This design was run with a modified .lib file in place of the original IHP SG13G2 PDK's. Gate delays, capacitances and power were changed (see the excerpt below), so these are not the results of the original IHP SG13G2. The PDK's .lef, .gds and wire RC files are unchanged.

### src/rtl/fetch_unit.sv
// fetch_unit: instruction fetch FSM feeding a small prefetch buffer
module fetch_unit #(
    parameter int XLEN = 32,
    parameter int ILEN = 32,
    parameter int DEPTH = 4,
    parameter logic [XLEN-1:0] RESET_PC = '0
) (
    input  logic                    clk,
    input  logic                    rst,
    output logic                    imem_req,
    output logic [XLEN-1:0]         imem_addr,
    input  logic                    imem_rvalid,
    input  logic [ILEN-1:0]         imem_rdata,
    input  logic                    redirect,
    input  logic [XLEN-1:0]         redirect_pc,
    output logic                    instr_valid,
    input  logic                    instr_ready,
    output logic [ILEN-1:0]         instr_data,
    output logic [XLEN-1:0]         instr_pc,
    output logic [$clog2(DEPTH):0]  fifo_count
);
    localparam int AW = $clog2(DEPTH);
    localparam int CW = AW + 1;

    typedef enum logic [1:0] {IDLE, WAIT, DISCARD} state_t;

    state_t            state;
    logic [XLEN-1:0]   fetch_pc;
    logic [XLEN-1:0]   pc_inc;
    logic [XLEN-1:0]   new_pc;
    logic [XLEN-1:0]   pc_mem [DEPTH];
    logic [ILEN-1:0]   data_mem [DEPTH];
    logic [AW-1:0]     head;
    logic [AW-1:0]     tail;
    logic [CW-1:0]     count_next;
    logic              push;
    logic              pop;
    logic              room;

    // A response is only accepted in WAIT and only when no redirect kills it
    assign pop         = instr_valid & instr_ready;
    assign push        = (state == WAIT) & imem_rvalid & ~redirect;
    assign count_next  = fifo_count + CW'(push) - CW'(pop);
    assign room        = count_next < CW'(DEPTH);
    assign pc_inc      = fetch_pc + XLEN'(4);
    assign new_pc      = redirect_pc & ~XLEN'(3);
    assign instr_valid = fifo_count != '0;
    assign instr_data  = data_mem[head];
    assign instr_pc    = pc_mem[head];

    // Buffer storage; a slot is always reserved before a request starts
    always_ff @(posedge clk) begin
        if (push) begin
            pc_mem[tail]   <= fetch_pc;
            data_mem[tail] <= imem_rdata;
        end
    end

    // Fetch FSM, pointers and occupancy; redirect overrides push and pop
    always_ff @(posedge clk or negedge rst) begin
        if (!rst) begin
            state      <= IDLE;
            fetch_pc   <= RESET_PC;
            imem_addr  <= RESET_PC;
            imem_req   <= 1'b0;
            fifo_count <= '0;
            head       <= '0;
            tail       <= '0;
        end else if (redirect) begin
            fifo_count <= '0;
            head       <= tail;
            fetch_pc   <= new_pc;
            imem_req   <= 1'b1;
            if (state != IDLE && !imem_rvalid) begin
                state <= DISCARD;
            end else begin
                state     <= WAIT;
                imem_addr <= new_pc;
            end
        end else begin
            fifo_count <= count_next;
            head       <= head + AW'(pop);
            tail       <= tail + AW'(push);
            case (state)
                IDLE: if (room) begin
                    state     <= WAIT;
                    imem_addr <= fetch_pc;
                    imem_req  <= 1'b1;
                end
                WAIT: if (imem_rvalid) begin
                    fetch_pc <= pc_inc;
                    if (room) begin
                        imem_addr <= pc_inc;
                    end else begin
                        state    <= IDLE;
                        imem_req <= 1'b0;
                    end
                end
                DISCARD: if (imem_rvalid) begin
                    state     <= WAIT;
                    imem_addr <= fetch_pc;
                end
                default: begin
                    state    <= IDLE;
                    imem_req <= 1'b0;
                end
            endcase
        end
    end
endmodule

### config.mk
export PLATFORM = ihp-sg13g2
export DESIGN_NAME = fetch_unit
export DESIGN_NICKNAME = d
export VERILOG_FILES = /design/src/rtl/fetch_unit.sv
export SDC_FILE = /design/constraint.sdc
export NUM_CORES = 1
export LEC_CHECK = 0
export ABC_AREA = 1
export BUFFER_PORTS_ARGS = -buffer_cell sg13g2_buf_4
export CAP_MARGIN = 20
export CORE_ASPECT_RATIO = 1.25
export CORE_UTILIZATION = 59
export CTS_CLUSTER_DIAMETER = 80
export CTS_CLUSTER_SIZE = 4
export DETAILED_ROUTE_END_ITERATION = 7
export GPL_ROUTABILITY_DRIVEN = 0
export LIB_FILES = /design/modified/sg13g2_stdcell_typ_1p20V_25C.lib
export PLACE_DENSITY = 0.8
export SLEW_MARGIN = 20
export SYNTH_ARGS = -nofsm -noshare
export SYNTH_HDL_FRONTEND = slang
export SYNTH_SLANG_ARGS = --single-unit
### constraint.sdc
create_clock -name clk -period 3.5 [get_ports clk]
set_input_delay 0.175 -clock clk [delete_from_list [all_inputs] [get_ports clk]]
set_output_delay 0.175 -clock clk [all_outputs]
set_load 0.05 [all_outputs]
### ihp-sg13g2_excerpts/config.mk
# Excerpt of ihp-sg13g2/config.mk
# The design's config.mk overrides what is set with ?=.
export DONT_USE_CELLS += \
sg13g2_lgcp_1 \
sg13g2_sighold \
sg13g2_slgcp_1 \
sg13g2_dfrbp_2
export MIN_ROUTING_LAYER    ?= Metal2
export MAX_ROUTING_LAYER    ?= Metal5
### ihp-sg13g2_excerpts/tech.lef
# Excerpt of ihp-sg13g2/lef/sg13g2_tech.lef
LAYER Metal1
  TYPE ROUTING ;
  DIRECTION HORIZONTAL ;
  PITCH 0.42 ;
  WIDTH 0.16 ;
END Metal1
LAYER Metal2
  TYPE ROUTING ;
  DIRECTION VERTICAL ;
  PITCH 0.48 ;
  WIDTH 0.20 ;
END Metal2
LAYER Metal3
  TYPE ROUTING ;
  DIRECTION HORIZONTAL ;
  PITCH 0.42 ;
  WIDTH 0.20 ;
END Metal3
LAYER Metal4
  TYPE ROUTING ;
  DIRECTION VERTICAL ;
  PITCH 0.48 ;
  WIDTH 0.20 ;
END Metal4
LAYER Metal5
  TYPE ROUTING ;
  DIRECTION HORIZONTAL ;
  PITCH 0.42 ;
  WIDTH 0.20 ;
END Metal5
# Excerpt of ihp-sg13g2/lef/sg13g2_stdcell.lef
SITE CoreSite
  CLASS CORE ;
  SIZE 0.48 BY 3.78 ;
END CoreSite
### ihp-sg13g2_excerpts/setRC.tcl
# Excerpt of ihp-sg13g2/setRC.tcl
# kohm/um and pF/um, for estimates until the routed wires are extracted.
set_layer_rc -layer Metal2 -resistance 2.53519E-03 -capacitance 1.69121E-04
set_layer_rc -layer Metal3 -resistance 1.54329E-03 -capacitance 1.82832E-04
set_layer_rc -layer Metal4 -resistance 6.31424E-04 -capacitance 1.66454E-04
set_layer_rc -layer Metal5 -resistance 6.84051E-04 -capacitance 8.57431E-05
set_wire_rc -signal -resistance 2.07259E-03 -capacitance 1.73072E-04
set_wire_rc -clock -resistance 2.48603E-03 -capacitance 1.44812E-04
### ihp-sg13g2_excerpts/modified/cells.lib
/* modified .lib: these are not the original PDK's values */
/* Excerpt of the modified library that the flow read. It holds, for a selection of cell families,
   the type with the most total area after synthesis. Some cells of the worst setup path after
   layout are included. Some of that path's arcs have their delay table, with only the index points
   near the path's slews and loads. The other tables are samples, cut to their first index points.
   Everything else is left out. */
/* /design/modified/sg13g2_stdcell_typ_1p20V_25C.lib (modified) */
library (sg13g2_stdcell_typ_1p20V_25C) {
  delay_model : table_lookup;
  capacitive_load_unit (1,pf);
  leakage_power_unit : "1pW";
  time_unit : "1ns";
  voltage_unit : "1V";
  nom_voltage : 1.2;
  power_lut_template (POWER_7x7ds1) {
    variable_1 : input_transition_time;
    variable_2 : total_output_net_capacitance;
  }
  lu_table_template (TIMING_DELAY_7x7ds1) {
    variable_1 : input_net_transition;
    variable_2 : total_output_net_capacitance;
  }
  power_lut_template (passive_POWER_7x1ds1) {
    variable_1 : input_transition_time;
  }
  cell (sg13g2_a21o_1) {
    area : 12.7008;
    cell_leakage_power : 297.596;
    pin (X) {
      direction : "output";
      function : "((A1*A2)+B1)";
      timing () {
        related_pin : "A1";
        timing_sense : positive_unate;
        timing_type : combinational;
        cell_rise (TIMING_DELAY_7x7ds1) {
          index_1 ("0.0186, 0.0966, 0.174");
          index_2 ("0.001, 0.0234, 0.039");
          values ( \
            "0.0936917, 0.175694, 0.226749", \
            "0.135306, 0.217452, 0.268483", \
            "0.164798, 0.248247, 0.299317" \
          );
        }
      }
    }
    pin (A1) {
      direction : "input";
      capacitance : 0.00241865;
    }
    pin (A2) {
      direction : "input";
      capacitance : 0.00249853;
    }
    pin (B1) {
      direction : "input";
      capacitance : 0.00234215;
    }
  }
  cell (sg13g2_buf_1) {
    area : 7.2576;
    cell_leakage_power : 218.428;
    pin (X) {
      direction : "output";
      function : "A";
      timing () {
        related_pin : "A";
        timing_sense : positive_unate;
        timing_type : combinational;
        cell_rise (TIMING_DELAY_7x7ds1) {
          index_1 ("0.0186, 0.0966, 0.174");
          index_2 ("0.001, 0.0234");
          values ( \
            "0.0457248, 0.10609", \
            "0.0763364, 0.13729", \
            "0.095485, 0.157117" \
          );
        }
      }
    }
    pin (A) {
      direction : "input";
      capacitance : 0.00203705;
    }
  }
  cell (sg13g2_dfrbpq_1) {
    area : 48.9888;
    cell_leakage_power : 949.56;
    pin (Q) {
      direction : "output";
      function : "IQ";
      timing () {
        related_pin : "CLK";
        timing_sense : non_unate;
        timing_type : rising_edge;
        cell_rise (TIMING_DELAY_7x7ds1) {
          index_1 ("0.0186, 0.0966");
          index_2 ("0.0234, 0.039");
          values ( \
            "0.325687, 0.389362", \
            "0.381762, 0.445607" \
          );
        }
      }
    }
    pin (CLK) {
      direction : "input";
      capacitance : 0.0026312;
      internal_power () {
        rise_power (passive_POWER_7x1ds1) {
          index_1 ("0.0186, 0.0966, 0.174");
          values ( \
            "0.0181168, 0.0174832, 0.0175265" \
          );
        }
      }
    }
    pin (D) {
      direction : "input";
      capacitance : 0.00134864;
    }
    pin (RESET_B) {
      direction : "input";
      capacitance : 0.00483233;
    }
    ff (IQ,IQN) {
      clear : "RESET_B'";
      clocked_on : "CLK";
      next_state : "D";
    }
  }
  cell (sg13g2_inv_1) {
    area : 5.4432;
    cell_leakage_power : 103.325;
    pin (Y) {
      direction : "output";
      function : "!(A)";
    }
    pin (A) {
      direction : "input";
      capacitance : 0.00329757;
    }
  }
  cell (sg13g2_inv_2) {
    area : 7.2576;
    pin (Y) {
      direction : "output";
      function : "!(A)";
      timing () {
        related_pin : "A";
        timing_sense : negative_unate;
        timing_type : combinational;
        cell_rise (TIMING_DELAY_7x7ds1) {
          index_1 ("0.0966, 0.174, 0.3294");
          index_2 ("0.001, 0.0468");
          values ( \
            "0.0474655, 0.17867", \
            "0.0582704, 0.225748", \
            "0.0711688, 0.299043" \
          );
        }
      }
    }
    pin (A) {
      direction : "input";
      capacitance : 0.00652611;
    }
  }
  cell (sg13g2_mux2_1) {
    area : 18.144;
    cell_leakage_power : 332.558;
    pin (X) {
      direction : "output";
      function : "(!S*A0)+(S*A1)";
      timing () {
        related_pin : "A0";
        timing_sense : positive_unate;
        timing_type : combinational;
        cell_rise (TIMING_DELAY_7x7ds1) {
          index_1 ("0.0186, 0.0966");
          index_2 ("0.001, 0.0234");
          values ( \
            "0.0762072, 0.144328", \
            "0.110464, 0.178905" \
          );
        }
      }
    }
    pin (A0) {
      direction : "input";
      capacitance : 0.00361472;
    }
    pin (A1) {
      direction : "input";
      capacitance : 0.00374999;
    }
    pin (S) {
      direction : "input";
      capacitance : 0.0065654;
    }
  }
  cell (sg13g2_nand2_1) {
    area : 7.2576;
    cell_leakage_power : 155.992;
    pin (Y) {
      direction : "output";
      function : "!(A*B)";
      timing () {
        related_pin : "A";
        timing_sense : negative_unate;
        timing_type : combinational;
        cell_rise (TIMING_DELAY_7x7ds1) {
          index_1 ("0.0186, 0.0966");
          index_2 ("0.001, 0.0234, 0.039");
          values ( \
            "0.0193103, 0.0738313, 0.110582", \
            "0.0371498, 0.110086, 0.148147" \
          );
        }
      }
      internal_power () {
        related_pin : "B";
        rise_power (POWER_7x7ds1) {
          index_1 ("0.0186, 0.0966");
          index_2 ("0.001, 0.0234, 0.039");
          values ( \
            "0.00308822, 0.0033218, 0.00328273", \
            "0.00284671, 0.00310629, 0.00311451" \
          );
        }
      }
    }
    pin (A) {
      direction : "input";
      capacitance : 0.00294365;
    }
    pin (B) {
      direction : "input";
      capacitance : 0.00303768;
    }
  }
  cell (sg13g2_nand2b_1) {
    area : 9.072;
    pin (Y) {
      direction : "output";
      function : "!(!A_N*B)";
      timing () {
        related_pin : "B";
        timing_sense : negative_unate;
        timing_type : combinational;
        cell_rise (TIMING_DELAY_7x7ds1) {
          index_1 ("0.0186, 0.0966");
          index_2 ("0.001, 0.0234");
          values ( \
            "0.0222332, 0.0769141", \
            "0.0444883, 0.113754" \
          );
        }
      }
    }
    pin (A_N) {
      direction : "input";
      capacitance : 0.00228702;
    }
    pin (B) {
      direction : "input";
      capacitance : 0.00308588;
    }
  }
  cell (sg13g2_nand3_1) {
    area : 9.072;
    pin (Y) {
      direction : "output";
      function : "!(A*B*C)";
      timing () {
        related_pin : "A";
        timing_sense : negative_unate;
        timing_type : combinational;
        cell_fall (TIMING_DELAY_7x7ds1) {
          index_1 ("0.0186, 0.0966");
          index_2 ("0.001, 0.0234");
          values ( \
            "0.0373402, 0.153207", \
            "0.0590075, 0.184519" \
          );
        }
      }
      timing () {
        related_pin : "B";
        timing_sense : negative_unate;
        timing_type : combinational;
        cell_fall (TIMING_DELAY_7x7ds1) {
          index_1 ("0.174, 0.3294");
          index_2 ("0.001, 0.0234, 0.039");
          values ( \
            "0.0819714, 0.216419, 0.297256", \
            "0.101611, 0.262248, 0.349361" \
          );
        }
      }
    }
    pin (A) {
      direction : "input";
      capacitance : 0.00293737;
    }
    pin (B) {
      direction : "input";
      capacitance : 0.00306968;
    }
    pin (C) {
      direction : "input";
      capacitance : 0.00303875;
    }
  }
  cell (sg13g2_nor2_1) {
    area : 7.2576;
    cell_leakage_power : 79.6066;
    pin (Y) {
      direction : "output";
      function : "!(A+B)";
      timing () {
        related_pin : "A";
        timing_sense : negative_unate;
        timing_type : combinational;
        cell_rise (TIMING_DELAY_7x7ds1) {
          index_1 ("0.0186, 0.0966");
          index_2 ("0.001, 0.0234, 0.039");
          values ( \
            "0.060405, 0.249, 0.378282", \
            "0.0944793, 0.293818, 0.423534" \
          );
        }
      }
    }
    pin (A) {
      direction : "input";
      capacitance : 0.00374004;
    }
    pin (B) {
      direction : "input";
      capacitance : 0.00359044;
    }
  }
  cell (sg13g2_o21ai_1) {
    area : 9.072;
    cell_leakage_power : 188.694;
    pin (Y) {
      direction : "output";
      function : "!((A1+A2)*B1)";
      timing () {
        related_pin : "A1";
        timing_sense : negative_unate;
        timing_type : combinational;
        cell_rise (TIMING_DELAY_7x7ds1) {
          index_1 ("0.0186, 0.0966, 0.174");
          index_2 ("0.001, 0.0234, 0.039");
          values ( \
            "0.0929097, 0.310842, 0.460068", \
            "0.132534, 0.355884, 0.505504", \
            "0.158299, 0.394433, 0.544601" \
          );
        }
      }
      internal_power () {
        related_pin : "B1";
        rise_power (POWER_7x7ds1) {
          index_1 ("0.0186, 0.0966, 0.174");
          index_2 ("0.001, 0.0234");
          values ( \
            "0.00182971, 0.00238457", \
            "0.00166401, 0.00212956", \
            "0.00182421, 0.00197327" \
          );
        }
      }
    }
    pin (A1) {
      direction : "input";
      capacitance : 0.00397843;
    }
    pin (A2) {
      direction : "input";
      capacitance : 0.00394191;
    }
    pin (B1) {
      direction : "input";
      capacitance : 0.00378736;
    }
  }
  cell (sg13g2_tiehi) {
    area : 7.2576;
    cell_leakage_power : 70.26;
    pin (L_HI) {
      direction : "output";
      function : "1";
    }
  }
  cell (sg13g2_xnor2_1) {
    area : 14.5152;
    cell_leakage_power : 297.994;
    pin (Y) {
      direction : "output";
      function : "!(A^B)";
      timing () {
        related_pin : "A";
        timing_sense : non_unate;
        timing_type : combinational;
        cell_rise (TIMING_DELAY_7x7ds1) {
          index_1 ("0.0186, 0.0966, 0.174");
          index_2 ("0.001, 0.0234, 0.039");
          values ( \
            "0.0549401, 0.188279, 0.27911", \
            "0.0827572, 0.220769, 0.311968", \
            "0.100038, 0.248831, 0.340817" \
          );
        }
      }
    }
    pin (A) {
      direction : "input";
      capacitance : 0.00556557;
    }
    pin (B) {
      direction : "input";
      capacitance : 0.00503743;
    }
  }
}
The following results are with the modified .lib, not the original.
The excerpt's cells in the synthesized netlist:

Instances and area
* dfrbpq_1: count 319, total area 15627.4 um^2
* o21ai_1: count 550, total area 4989.6 um^2
* nand2_1: count 389, total area 2823.2 um^2
* inv_1: count 175, total area 952.6 um^2
* buf_1: count 125, total area 907.2 um^2
* nand3_1: count 59, total area 535.2 um^2
* nor2_1: count 62, total area 450.0 um^2
* nand2b_1: count 34, total area 308.4 um^2
* a21o_1: count 21, total area 266.7 um^2
* mux2_1: count 13, total area 235.9 um^2
* inv_2: count 15, total area 108.9 um^2
* xnor2_1: count 5, total area 72.6 um^2
* tiehi: count 1, total area 7.3 um^2
* other types (11): count 54, total area 607.8 um^2
* total: count 1822, total area 27892.8 um^2

Worst setup path after layout, arc by arc:

Loads are pin plus wire capacitance. Wire resistance can move a delay away from a plain table lookup.

* path type: flip-flop to flip-flop
* clock arrival at the launching flip-flop: 0.3361 ns

Arc by arc
* dfrbpq_1: timing arc CLK to Q, edge in and out rise to rise, input wire delay 0.0000 ns, input transition 0.0177 ns, load 0.0278 pF, arc delay 0.3430 ns, output arrival 0.6791 ns
* nand3_1: timing arc B to Y, edge in and out rise to fall, input wire delay 0.0003 ns, input transition 0.1743 ns, load 0.0115 pF, arc delay 0.1448 ns, output arrival 0.8242 ns
* inv_1: timing arc A to Y, edge in and out fall to rise, input wire delay 0.0000 ns, input transition 0.1166 ns, load 0.0044 pF, arc delay 0.0797 ns, output arrival 0.9040 ns
* nand4_1: timing arc A to Y, edge in and out rise to fall, input wire delay 0.0000 ns, input transition 0.0614 ns, load 0.0138 pF, arc delay 0.1493 ns, output arrival 1.0533 ns
* inv_1: timing arc A to Y, edge in and out fall to rise, input wire delay 0.0001 ns, input transition 0.1573 ns, load 0.0035 pF, arc delay 0.0835 ns, output arrival 1.1369 ns
* nand4_1: timing arc A to Y, edge in and out rise to fall, input wire delay 0.0000 ns, input transition 0.0658 ns, load 0.0148 pF, arc delay 0.1581 ns, output arrival 1.2950 ns
* inv_1: timing arc A to Y, edge in and out fall to rise, input wire delay 0.0002 ns, input transition 0.1663 ns, load 0.0061 pF, arc delay 0.1034 ns, output arrival 1.3987 ns
* nand4_1: timing arc A to Y, edge in and out rise to fall, input wire delay 0.0001 ns, input transition 0.0805 ns, load 0.0156 pF, arc delay 0.1687 ns, output arrival 1.5675 ns
* inv_1: timing arc A to Y, edge in and out fall to rise, input wire delay 0.0002 ns, input transition 0.1751 ns, load 0.0058 pF, arc delay 0.1040 ns, output arrival 1.6717 ns
* nand4_1: timing arc A to Y, edge in and out rise to fall, input wire delay 0.0000 ns, input transition 0.0812 ns, load 0.0159 pF, arc delay 0.1708 ns, output arrival 1.8425 ns
* inv_1: timing arc A to Y, edge in and out fall to rise, input wire delay 0.0002 ns, input transition 0.1765 ns, load 0.0039 pF, arc delay 0.0903 ns, output arrival 1.9330 ns
* nand4_1: timing arc A to Y, edge in and out rise to fall, input wire delay 0.0000 ns, input transition 0.0717 ns, load 0.0120 pF, arc delay 0.1403 ns, output arrival 2.0734 ns
* inv_1: timing arc A to Y, edge in and out fall to rise, input wire delay 0.0000 ns, input transition 0.1454 ns, load 0.0033 pF, arc delay 0.0794 ns, output arrival 2.1528 ns
* nand4_1: timing arc A to Y, edge in and out rise to fall, input wire delay 0.0000 ns, input transition 0.0623 ns, load 0.0148 pF, arc delay 0.1571 ns, output arrival 2.3100 ns
* inv_1: timing arc A to Y, edge in and out fall to rise, input wire delay 0.0002 ns, input transition 0.1677 ns, load 0.0035 pF, arc delay 0.0859 ns, output arrival 2.3960 ns
* nand4_1: timing arc A to Y, edge in and out rise to fall, input wire delay 0.0000 ns, input transition 0.0681 ns, load 0.0200 pF, arc delay 0.1951 ns, output arrival 2.5911 ns
* inv_2: timing arc A to Y, edge in and out fall to rise, input wire delay 0.0004 ns, input transition 0.2132 ns, load 0.0086 pF, arc delay 0.0918 ns, output arrival 2.6834 ns
* nand2_1: timing arc A to Y, edge in and out rise to fall, input wire delay 0.0000 ns, input transition 0.0759 ns, load 0.0172 pF, arc delay 0.1060 ns, output arrival 2.7894 ns
* inv_2: timing arc A to Y, edge in and out fall to rise, input wire delay 0.0003 ns, input transition 0.1164 ns, load 0.0086 pF, arc delay 0.0734 ns, output arrival 2.8631 ns
* nand2_1: timing arc A to Y, edge in and out rise to fall, input wire delay 0.0000 ns, input transition 0.0574 ns, load 0.0088 pF, arc delay 0.0659 ns, output arrival 2.9291 ns
* nand2_1: timing arc A to Y, edge in and out fall to rise, input wire delay 0.0001 ns, input transition 0.0621 ns, load 0.0087 pF, arc delay 0.0515 ns, output arrival 2.9807 ns
* nand3_1: timing arc A to Y, edge in and out rise to fall, input wire delay 0.0001 ns, input transition 0.0636 ns, load 0.0056 pF, arc delay 0.0747 ns, output arrival 3.0555 ns
* nand2b_1: timing arc B to Y, edge in and out fall to rise, input wire delay 0.0001 ns, input transition 0.0664 ns, load 0.0039 pF, arc delay 0.0442 ns, output arrival 3.0997 ns
* nand2_1: timing arc A to Y, edge in and out rise to fall, input wire delay 0.0000 ns, input transition 0.0333 ns, load 0.0039 pF, arc delay 0.0400 ns, output arrival 3.1397 ns
* inv_1: timing arc A to Y, edge in and out fall to rise, input wire delay 0.0000 ns, input transition 0.0311 ns, load 0.0021 pF, arc delay 0.0382 ns, output arrival 3.1779 ns

* data arrival time: 3.1779 ns
* data required time: 3.6669 ns
* slack: 0.4890 ns

The following results are with the modified .lib, not the original.
==> impl_metrics.csv <==
group,metric,value,unit
cts,cts_max_path_buffers,3,
power,power.net_switching,0.00585,W
setup_path,arrival,3.18,ns
logic_synthesis,synth_compound_area_share,18.9,%
floorplan,core_area,0.0462,mm2
global_routing,grt_pass1_wl,89500,um
timing,setup_viol,0,
timing,hold_viol,0,
setup_path,max_stage_delay,0.34,ns
logic_synthesis,yosys_warnings,1,
cts,cts_hold_buffers,0,
timing,rsz0062_at_grt,"false",
cells_and_area,drive_gt1_share,12.4,%
cts,cts.clk_slew.worst_paths,0.02,ns
timing,skew,0.0216,ns
setup_path,path_cells,"nand3_1 -> inv_1 -> nand4_1 -> inv_1 -> nand4_1 -> inv_1 -> nand4_1 -> inv_1 -> nand4_1 -> inv_1 -> nand4_1 -> inv_1 -> nand4_1 -> inv_1 -> nand4_1 -> inv_2 -> nand2_1 -> inv_2 -> nand2_1 -> nand2_1 -> nand3_1 -> nand2b_1 -> nand2_1 -> inv_1",
global_routing,grt_usage,11.5,%
timing,worst_slew_pin_slew,0.408,ns
cts,root_buffer,"buf_8",
timing,tns,0,ns
placement,port_buffers,165,
logic_synthesis,avgSynthCellArea,15.3,um2
power,p_seq_share,46.7,%
drt,routedWlPerCell,23.4,um
setup_path,cp_common_cell,"inv_1",
drt,drt_pass1_iterations,5,
global_routing,grtUsagemetal3,17.3,%
power,p_int,0.0207,W
power,switching_share,22.1,%
floorplan,die_x,229,um
drt,drcViolationCount,0,
floorplan,top_level_ports,170,
placement,placed_area,0.0324,mm2
logic_synthesis,yosysMostFrequentCell,"o21ai_1",
floorplan,rows,63,
setup_path,path_class,"reg2reg",
logic_synthesis,ys_seq_elements,319,
cells_and_area,n_antenna_cell,0,
cts,cts_resized,0,
global_routing,antenna_found_initial,0,
timing,fmax,332,MHz
timing,maxSlewHeadroom,83.7,%
cts,numCtsBuffers,97,
logic_synthesis,synth_mux_area_share,0.846,%
cts,cts_tree,"done",
drt,drt_iter0_markers,856,
logic_synthesis,yosysTopAreaCell,"dfrbpq_1",
global_routing,grt.busiest_layer,"Metal2",
worst_hold_path,min_path_type,"in2reg",
setup_path,critPathLaunchType,"register",
setup_path,cp-startpoint,"fetch_pc[3]",
global_routing,grt_overflow_total,0,
timing,post-route-period-util,86.0,%
logic_synthesis,yosys.area.top_type_share,56.0,%
cells_and_area,num-nets-final,2457,
job,timing.max_cap.violations,0,
run_status,status,"complete, but fails checks",
placement,preCtsSetupSlack,0.539,ns
drt,ant_nets,0,
drt,vias,13836,
setup_path,slowest_stage,"dfrbpq_1",
setup_path,crit_path_end,"fetch_pc[31]",
worst_hold_path,hp-start,"redirect_pc[28]",
logic_synthesis,synthXorXnorAreaFrac,0.312,%
cells_and_area,fillers,1827,
global_routing,grt_max_degree,17,
placement,hpwl,40600,um
power,ir_worst_vdd,11.5,mV
setup_path,r2r_cells,24,
cts,clock_latency,0.35,ns
setup_path,r2r-end,"fetch_pc[31]",
floorplan,die-area,0.0638,mm2
logic_synthesis,syn_area,0.0279,mm2
logic_synthesis,synth_cells,1822,
global_routing,grt_pass1_vias,13868,
logic_synthesis,synth_commonest_cells,"o21ai_1 (550), nand2_1 (389), dfrbpq_1 (319), inv_1 (175), buf_1 (125)",
cts,clkSinkCount,319,
cells_and_area,final_cell_area,0.0368,mm2
setup_path,r2r-start,"fetch_pc[3]",
logic_synthesis,synth.distinct_cells,24,
power,combPwrFrac,25.2,%
setup_path,end_kind,"register",
setup_path,worstPathRequired,3.67,ns
run_status,violations,"max-fanout violations",
timing,period_needed,3.01,ns
drt,viasPerCell,5.80,
cts,cts_setup_buffers,0,
logic_synthesis,ys_top_cells_by_area,"dfrbpq_1 (56%), o21ai_1 (18%), nand2_1 (10%), inv_1 (3.4%), buf_1 (3.3%)",
logic_synthesis,ys_seq_area_share,56.0,%
power,power_frac_clock,28.1,%
cells_and_area,syn_to_final_growth,32.1,%
cts,htreeDepth,4,
floorplan,tap-cell-count,0,
global_routing,grt_use_metal4,0.0875,%
power,leakage,1420,nW
setup_path,path_max_fanout,6,
timing,final-max-slew-violation-count,0,
timing,drv_fanout,1,
timing,setup_slack,0.489,ns
logic_synthesis,synth_top_flop_cell,"dfrbpq_1",
logic_synthesis,synth_comb_area_leader,"compound AO/OA/AOI/OAI gates",
floorplan,die_h,278,um
drt,wirelength,55800,um
logic_synthesis,synthSimpleGateAreaFrac,16.5,%
setup_path,ff2ff_setup_slack,0.49,ns
power,power.density,720,mW/mm2
global_routing,use_metal2,30.0,%
floorplan,start_util,60.4,%
[power by group through the flow]
stage | Clock (W) | Combinational [W] | Sequential (W)
after floorplan | 0 | 0.00405 | 0.0125
after global placement | 0 | 0.00649 | 0.0123
after detailed placement | 0 | 0.00662 | 0.0124
after CTS | 0.00747 | 0.00673 | 0.0124
after global routing | 0.00763 | 0.00722 | 0.0125
final | 0.00745 | 0.00669 | 0.0124
[cell usage in the layout (no fill, tap or decap), types with 2 or more instances in the layout]
cell / synthesis / final
inv_2: 15 / 15
xnor2_1: 5 / 5
tielo: 1 / 2
nand3_1: 59 / 59
buf_16: 0 / 96
dfrbpq_1: 319 / 319
buf_4: 0 / 165
o21ai_1: 550 / 550
nor2_1: 62 / 62
inv_1: 175 / 175
nor2_2: 2 / 2
tiehi: 1 / 248
nand2_1: 389 / 389
nand2b_1: 34 / 34
buf_2: 5 / 5
a21o_1: 21 / 21
nand4_1: 29 / 29
mux2_1: 13 / 13
nand2_2: 10 / 10
buf_1: 125 / 181
[logic make-up (layout without fill, tap and decap cells)]
kind of cell / after synthesis / after routing
flip-flops: 319 / 319
XOR/XNOR: 6 / 6
AO/OA/AOI/OAI: 572 / 572
multiplexers: 13 / 13
buffers and inverters: 322 / 639
other: 2 / 250
AND/OR/NAND/NOR: 588 / 588
[final cells by class]
cell class                 instances  area, um2  share of cell area [%]
tie                              250       1810                    4.92
sequential                       319      15600                    42.4
inverter                         190       1060                    2.88
multi-input combinational       1179      10200                    27.7
timing repair buffer             351       3760                    10.2
clock buffer                      98       4390                    11.9
[critical path: cells and delay by family, from the launching register on]
kind / cells / cell delay [ns]
buffers and inverters: 10 / 0.82
DFF: 1 / 0.34
and+or+nand+nor: 14 / 1.67
[per-layer routing]
layer	vias to the layer above	wire, um
Metal2	6301	30500
Metal1	7126	-
Metal4	2	2150
Metal3	407	23200
Metal5	-	1
[how the worst min path moves through the flow]
stage | endpoint | cells after the start | slack (ns)
global placement | imem_addr[30] | 2 | 0.38
detailed placement | imem_addr[26] | 2 | 0.38
CTS | imem_addr[20] | 1 | 0.04
global route | fetch_pc[28] | 3 | 0.03
finish | fetch_pc[28] | 3 | 0.06
floorplan | fetch_pc[10] | 0 | 0.32
[flip-flops by register name (all words and copies together), names as in the netlist]
| signal | flops |
|---|---|
| data_mem | 128 |
| imem_addr | 31 |
| state | 2 |
| imem_req | 1 |
| pc_mem | 120 |
| head | 2 |
| fifo_count | 3 |
| fetch_pc | 30 |
| tail | 2 |
[per-stage QoR]
step	utilization [%]	total power [W]	std cells	hold WS [ns]
3_3_place_gp	70.2	0.0188	2288	0.376
5_1_grt	79.8	0.0273	2387	0.0336
4_1_cts	79.7	0.0266	2386	0.0408
2_1_floorplan	-	0.0166	2070	0.317
6_report	79.8	0.0265	2387	0.0614
3_5_place_dp	70.2	0.0190	2288	0.385
Note: power is estimated with default switching activity, not from simulation.
